**src/rtl/gcd_ci_pkg.sv**
```systemverilog
// Shared types and constants for the GCD custom-instruction unit.
package gcd_ci_pkg;

  localparam int WIDTH = 32;
  localparam int K_W   = 6;

  typedef enum logic [2:0] {
    IDLE,
    INIT,
    STRIP,
    REDUCE,
    FINISH
  } state_t;

  typedef logic [WIDTH-1:0] word_t;
  typedef logic [K_W-1:0]   kcnt_t;

endpackage

```
**src/rtl/gcd_ci_step.sv**
```systemverilog
// One REDUCE iteration of binary GCD: halve an even operand, or replace the
// larger of two odd operands by half their difference.
module gcd_ci_step
  import gcd_ci_pkg::*;
(
  input  word_t u_i,
  input  word_t v_i,
  output word_t u_o,
  output word_t v_o,
  output logic  equal_o
);

  // NOTE: every output gets a default before the if-chain so no path leaves it
  // unassigned, which would otherwise infer a latch.
  always_comb begin
    u_o     = u_i;
    v_o     = v_i;
    equal_o = (u_i == v_i);
    if (!equal_o) begin
      if (!u_i[0]) begin
        u_o = u_i >> 1;
      end else if (!v_i[0]) begin
        v_o = v_i >> 1;
      end else if (u_i > v_i) begin
        u_o = (u_i - v_i) >> 1;
      end else begin
        v_o = (v_i - u_i) >> 1;
      end
    end
  end

endmodule

```
**src/rtl/gcd_ci_core.sv**
```systemverilog
// Nios II-style multicycle custom instruction computing gcd(dataa, datab)
// with Stein's algorithm; latency bounded by operand width.
module gcd_ci_core
  import gcd_ci_pkg::*;
(
  input  logic  clk,
  input  logic  rst,
  input  logic  clk_en,
  input  logic  start,
  input  word_t dataa,
  input  word_t datab,
  output logic  done,
  output word_t result
);

  state_t state_q, state_d;
  word_t  u_q, u_d;
  word_t  v_q, v_d;
  kcnt_t  k_q, k_d;
  word_t  result_q, result_d;

  word_t  step_u, step_v;
  logic   step_equal;

  gcd_ci_step u_step (
    .u_i     (u_q),
    .v_i     (v_q),
    .u_o     (step_u),
    .v_o     (step_v),
    .equal_o (step_equal)
  );

  // Reset wins over clk_en; with clk_en low every register simply holds.
  // NOTE: sequential state uses non-blocking assignments so all registers
  // update together from values sampled at the same edge.
  always_ff @(posedge clk) begin
    if (!rst) begin
      state_q  <= IDLE;
      u_q      <= '0;
      v_q      <= '0;
      k_q      <= '0;
      result_q <= '0;
    end else if (clk_en) begin
      state_q  <= state_d;
      u_q      <= u_d;
      v_q      <= v_d;
      k_q      <= k_d;
      result_q <= result_d;
    end
  end

  always_comb begin
    state_d  = state_q;
    u_d      = u_q;
    v_d      = v_q;
    k_d      = k_q;
    result_d = result_q;
    unique case (state_q)
      IDLE: begin
        if (start) begin
          u_d     = dataa;
          v_d     = datab;
          k_d     = '0;
          state_d = INIT;
        end
      end
      INIT: begin
        if (u_q == '0) begin
          result_d = v_q;
          state_d  = FINISH;
        end else if (v_q == '0) begin
          result_d = u_q;
          state_d  = FINISH;
        end else begin
          state_d = STRIP;
        end
      end
      STRIP: begin
        // Common factors of two are removed here and restored via k at the end.
        if (!u_q[0] && !v_q[0]) begin
          u_d = u_q >> 1;
          v_d = v_q >> 1;
          k_d = k_q + kcnt_t'(1);
        end else begin
          state_d = REDUCE;
        end
      end
      REDUCE: begin
        if (step_equal) begin
          result_d = u_q << k_q;
          state_d  = FINISH;
        end else begin
          u_d = step_u;
          v_d = step_v;
        end
      end
      FINISH: begin
        state_d = IDLE;
      end
      default: begin
        state_d = IDLE;
      end
    endcase
  end

  assign done   = (state_q == FINISH);
  assign result = result_q;

endmodule

```
**config.mk**
```make
export PLATFORM = asap7
export DESIGN_NAME = gcd_ci_core
export DESIGN_NICKNAME = d
export VERILOG_FILES = /design/src/rtl/gcd_ci_pkg.sv /design/src/rtl/gcd_ci_step.sv /design/src/rtl/gcd_ci_core.sv
export SDC_FILE = /design/constraint.sdc
export NUM_CORES = 1
export LEC_CHECK = 0
export BUFFER_PORTS_ARGS = -buffer_cell BUFx2_ASAP7_75t_R
export CORE_MARGIN = 1
export CORE_UTILIZATION = 35
export CORNER = BC
export CTS_BUF_LIST = BUFx8_ASAP7_75t_R BUFx16f_ASAP7_75t_R
export CTS_CLUSTER_DIAMETER = 30
export DETAILED_ROUTE_END_ITERATION = 10
export PLACE_DENSITY = 0.52
export SLEW_MARGIN = 20
export SYNTH_ARGS = -nofsm -noshare
export SYNTH_HDL_FRONTEND = slang
export SYNTH_HIERARCHICAL = 1
export SYNTH_MINIMUM_KEEP_SIZE = 0
export SYNTH_SLANG_ARGS = --single-unit
```
**constraint.sdc**
```tcl
# times in ps, capacitances in fF
create_clock -name clk -period 410 [get_ports clk]
set_input_delay 61.5 -clock clk [delete_from_list [all_inputs] [get_ports clk]]
set_output_delay 61.5 -clock clk [all_outputs]
set_load 1 [all_outputs]
```
Yosys cells after proc, flatten, opt, wreduce, memory -nomap -nowiden:

Index checks and enable logic that the tools add are counted.

* input port bits: 68
* logic and storage cells: 70
* bits in registers: 105
* output and inout port bits: 33

* $lt $le $gt $ge: 1
* reductions and logical operators: 16
* $add $sub $neg: 3
* mux-type cells: 27
* equality and inequality tests: 15
* shift operators: 1

Operators by type and width (number)
* 32-bit 2-to-1 mux: 15
* 32-bit case mux with 3 select lines: 2
* 32-bit logical NOT: 2
* 32-bit case mux with 2 select lines: 1
* 32-bit subtractor: 2
* 32-bit == test: 1
* 32-bit greater-than comparator: 1
* 32-bit by 6-bit << shifter with 32-bit output: 1
* 3-bit 2-to-1 mux: 5
* 7-bit AND reduction: 2
* 6-bit 2-to-1 mux: 2
* 2-bit != test (second input constant): 6
* 3-bit case mux with 4 select lines: 1
* 6-bit case mux with 2 select lines: 1
* 4-bit AND reduction: 3
* 3-bit != test (second input constant): 3
* 6-bit by 1-bit adder with 6-bit output (second input constant): 1
* 3-bit by 2-bit == test with 1-bit output (second input constant): 2
* 6-bit AND reduction: 1
* 5-bit AND reduction: 1
* 2-bit nonzero test: 2
* 3-bit by 1-bit == test with 1-bit output (second input constant): 1
* 3-bit == test (second input constant): 1
* 3-bit logical NOT: 1
* 4 further kinds: 5

Depth between registers and ports, before layout:

* depth after elaboration: 6
* gate-level depth with buffers: 21
* depth with buffers taken out: 19

Modules after synthesis:

The synthesis kept the hierarchy.

By module, submodules not included
* gcd_ci_core: cells each 1142, area each 124.688 sq um, instances 1, seq. area each 30.618 sq um
* gcd_ci_step: cells each 856, area each 95.193 sq um, instances 1, seq. area each 0.000 sq um

Worst setup path before layout:

No wires, ideal clock.

* path type: register to register
* from: register v_q[0]
* to: register v_q[27]
* stages on the path, launching flop included: 22
* data required time: 394.8 ps
* library setup time: 15.2 ps
* period minus slack after synthesis: 460.1 ps
* buffers on the path: 2
* data arrival time: 445.0 ps
* path slack: -50.1 ps
* path through: DFFHQNx1 -> INVx1 -> INVx1 -> BUFx2 -> BUFx2 -> AND2x2 -> INVx1 -> FAx1 -> INVx1 -> AND3x1 -> OA31x2 -> OA21x2 -> OA211x2 -> AOI211x1 -> OA21x2 -> XNOR2x2 -> AO222x2 -> NAND2x1 -> OA211x2 -> INVx1 -> OA21x2 -> OA211x2

* longest elaborated chain between the ends: 6
* elaborated cells between the ends (all ways): 14
* those cells by class: add/sub (1); order compare (1); eq/ne (4); mux (5); reduce/logical (3)

RTL lines
* start: declaration: RTL line gcd_ci_core.sv:18 `word_t v_q, v_d;`
* start signal: assignment: RTL line gcd_ci_core.sv:46 `v_q <= v_d;`
* 32-bit subtractor: RTL line gcd_ci_step.sv:27 `v_o = (v_i - u_i) >> 1;`
* 32-bit 2-to-1 mux: RTL line gcd_ci_step.sv:24 `end else if (u_i > v_i) begin`
* 32-bit 2-to-1 mux (*): RTL line gcd_ci_step.sv:22 `end else if (!v_i[0]) begin`
* 32-bit 2-to-1 mux (*): RTL line gcd_ci_step.sv:20 `if (!u_i[0]) begin`
* named net step_v[27]: RTL line gcd_ci_core.sv:22 `word_t step_u, step_v;`
* 32-bit 2-to-1 mux (*): RTL line gcd_ci_core.sv:89 `if (step_equal) begin`
* 32-bit case mux with 3 select lines (*): RTL line gcd_ci_core.sv:58 `unique case (state_q)`

The timed path passes the listed nets; every way through them passes the cells marked *. The select of a mux whose other input is x is not followed.
A chain may end at the register's enable or synchronous reset.

Worst setup path after layout:

* from: register u_q[7]
* to: register v_q[21]

* longest elaborated chain between the ends: 6
* elaborated cells between the ends (all ways): 11
* those cells by class: add/sub (1); order compare (1); eq/ne (3); mux (5); reduce/logical (1)

RTL lines
* start: declaration: RTL line gcd_ci_core.sv:17 `word_t u_q, u_d;`
* start signal: assignment: RTL line gcd_ci_core.sv:45 `u_q <= u_d;`
* 32-bit subtractor: RTL line gcd_ci_step.sv:27
* 32-bit 2-to-1 mux: RTL line gcd_ci_step.sv:24
* 32-bit 2-to-1 mux: RTL line gcd_ci_step.sv:22
* 32-bit 2-to-1 mux: RTL line gcd_ci_step.sv:20
* named net step_v[21]: RTL line gcd_ci_core.sv:22
* 32-bit 2-to-1 mux: RTL line gcd_ci_core.sv:89
* 32-bit case mux with 3 select lines: RTL line gcd_ci_core.sv:58

The timed path passes the listed nets, and every way through them passes these cells. The select of a mux whose other input is x is not followed.

==> summary.txt <==
Power
  • Reg power frac: 0.181
  • Maximum VDD drop: between 0.002 and 0.003 V
  • Internal power: between 1 and 1.5 mW
  • Clk network pwr share: 0.119
  • Combinational power share: 0.699
  • Leak Pwr: roughly 170 nW
  • PwrDens: 10400 nW/um^2
  • Power consumption: around 2.5 mW
  • P_sw: around 1.1 mW
  • Switch share: 0.433

Clocking
  • Postcts setup bufs: 0
  • CTS tree: built
  • Longest Clk Path Bufs: 2
  • Total CTS buffers: 9
  • Post-cts repair resize count: 0
  • Clock Latency Late Sink: approximately 48 ps
  • H-tree depth: 3
  • Root buffer cell: BUFx8
  • Clock Pin Slew Worst Setup and Hold Paths: around 19 ps
  • Cts hold-fix bufs: 0
  • Clock Sinks: roughly 110

Cells and area
  • Register Area: between 30 and 40 um^2
  • Finished Layout Cells: about 2300
  • Share of cells above drive strength 1: 0.495
  • Layout Utilization: 0.381
  • N_diodes: 0
  • Final-layout fill cell count: about 3200
  • Multi-input combinational cell area: between 150 and 200 um^2
  • Area Overhead vs Synth: 7.53%
  • Final net count: around 2200

Drt
  • Vias per cell: ~8.7
  • Vias: 20100
  • # DRC: 0
  • Wire length per cell: approximately 3.2 um
  • Initial DRC Count: slightly above 600
  • Routed Antenna Nets: 0
  • Routed WL: 7.40 mm
  • Drt first pass iters: 4

Synthesis
  • Simple-gate share of the synthesized area: 0.240
  • Ys async rst share: 0
  • Synth area leader: DFFHQNx1
  • Synthesized instance count: 1998
  • Most frequent cell after synthesis: INVx1
  • FF+latch count, synth: about 110
  • Area of the mapped netlist: 220 um^2
  • Library cells used by synthesis: 53
  • Seq/Total Area, Yosys: 0.139
  • Top_reg_cell synth: DFFHQNx1
  • Synthesized Nets: between 2000 and 2500
  • XOR/XNOR share of the synthesized area: 0.0672
  • Synthesized-area fraction occupied by adder cells: 0.0242
  • Avg Inst Size Synth: ~0.11 um^2
  • Largest family of logic cells by synthesized area: compound AO/OA/AOI/OAI gates
  • Compound-Gate Fraction of Synth Area: 0.407
  • Warnings, synthesis: 33
  • Commonest cells post-synth: INVx1 (250), NAND2x1 (216), OA211x2 (204)
  • Yosys top cell area share: 0.139
  • Top post-synthesis cells by area: DFFHQNx1 (14%), OA211x2 (11%), OA21x2 (9.1%)

Die
  • Starting Density: 0.354
  • Die W: between 20 and 30 um
  • Die area: 732 um^2
  • FP Rows: 92
  • CORE AREA: 621 um^2
  • Die height: around 27 um
  • # IOs: around 100

STA
  • Final setup TNS: 0 ps
  • Final setup margin: around 2.5 ps
  • Skew final: about 4.7 ps
  • Pins Over Slew Limit: 0
  • RSZ-0062 raised after global routing: no
  • Final Hold Violating Endpoints: 0
  • Worst-Margin Slew: between 150 and 200 ps
  • Setup-failing EPs final: 0
  • Fmax: around 2500 MHz
  • Rel. slew slack: 0.506
  • Final Cycle Share: 0.994
  • Fin crit period: 408 ps

Outcome
  • Status: complete, no violations

Worst hold path
  • Worst hold path type: register to register
  • Hold_sp: result[10]

Worst setup path
  • Slowest stage delay, CP: 40 ps
  • Crit path max fanout: 35
  • Most common cell on crit path: OA211x2
  • Reg-to-Reg Start: u_q[7]
  • Crit Path Class: register to register
  • WP buf/inv: 3
  • Worst setup SP type: register
  • Worst path slowest cell: DFFHQNx1
  • Arrival @ worst endpoint: 447 ps
  • Crit path from: u_q[7]
  • CP delay by family, top: simple AND/OR/NAND/NOR gates
  • Worst EP required: between 400 and 500 ps
  • Crit path capture type: register
  • Crit-path cells: INVx1, XNOR2x2, AND4x1, AND3x1, NAND3x2, NAND3x1, AO21x2, AO21x1, BUFx6f, AND2x2, OA211x2, NAND2x1, OA211x2, INVx1, OA21x2, OA211x2

Job
  • Max Cap Viol: 0

Global routing
  • First-pass GRT wire length: about 10 mm
  • M4 usage: 0.0274
  • Vias in the first global route: about 17000
  • Gr usage total: 0.117
  • Largest net degree at the start of global routing: roughly 130
  • M2 Use GR: 0.277
  • GR peak layer: M2
  • M3 GRT Util: 0.239
  • Final global-route overflow total: 0

Placed design
  • Final HPWL DP: 5.87 mm
  • Dpl ws: slightly below 10 ps
  • GPL Wtd Cong: 0.652
  • Cell count after placement: around 2300
  • Port Buffers: 100
state kept, by name (all words and copies together), names as in the netlist:
register  cells
result       32
u_q          32
state_q       3
k_q           6
v_q          32
worst paths after layout:
check,cells past startpoint,endpoint,slack (ps)
setup / recovery,16,v_q[21],2
hold / removal,1,result[10],41
setup reg to reg,16,v_q[21],2
hold reg to reg,1,result[10],41
cells by family after synthesis:
| family | Yosys count |
|---|---|
| buffers and inverters | 436 |
| and+or+nand+nor | 571 |
| adders and majority gates | 40 |
| DFF | 105 |
| xor gates and xnor gates | 92 |
| AOI/OAI and AO/OA | 754 |
per-stage QoR:
| step | cell area, um^2 | hold WS, ps |
|---|---|---|
| after floorplan | 220 | 39.0 |
| after global placement | 234 | 40.4 |
| after detailed placement | 234 | 40.7 |
| after CTS | 236 | 39.9 |
| after global routing | 236 | 41.4 |
| final | 236 | 40.9 |
power groups by stage:
stage / Sequential, mW / Combinational (mW) / Clock, mW
6_report: 0.446 / 1.72 / 0.294
3_5_place_dp: 0.460 / 1.69 / 0
3_3_place_gp: 0.459 / 1.69 / 0
4_1_cts: 0.446 / 1.70 / 0.297
2_1_floorplan: 0.471 / 1.41 / 0
5_1_grt: 0.447 / 1.76 / 0.307
layout make-up:
| class | count | share of cell area |
|---|---|---|
| repair buffers | 282 | 0.103 |
| clock buffers | 10 | 0.00802 |
| flip-flops and latches | 105 | 0.130 |
| clock inverters | 6 | 0.00290 |
| well taps | 184 | 0.0227 |
| multi-input cells | 1457 | 0.687 |
| inverters | 250 | 0.0467 |
layer usage:
| layer | vias up | wire length [um] |
|---|---|---|
| M7 | - | 0 |
| M6 | 0 | 12 |
| M5 | 4 | 163 |
| M3 | 1451 | 3600 |
| M2 | 11200 | 2890 |
| M4 | 146 | 731 |
| M1 | 7313 | - |
placed cells by master (no fill, tap or decap), types with 9 or more instances in the layout:
master	count
INVx1	246
NAND2x1	216
OA211x2	204
OA21x2	196
BUFx3	166
AND2x2	116
AO21x1	114
DFFHQNx1	102
BUFx2	100
XNOR2x2	78
AND3x1	74
OR3x1	52
OAI21x1	49
MAJx2	39
AO32x1	35
AO221x1	29
AND4x1	26
AOI21x1	24
NOR2x1	21
AO222x2	19
OR2x2	17
BUFx6f	15
AO22x1	14
AO31x2	14
OA31x2	13
XOR2x2	12
NOR3x1	11
AOI221x1	11
OR4x1	10
BUFx8	9
Power figures use the tool's default switching activity.
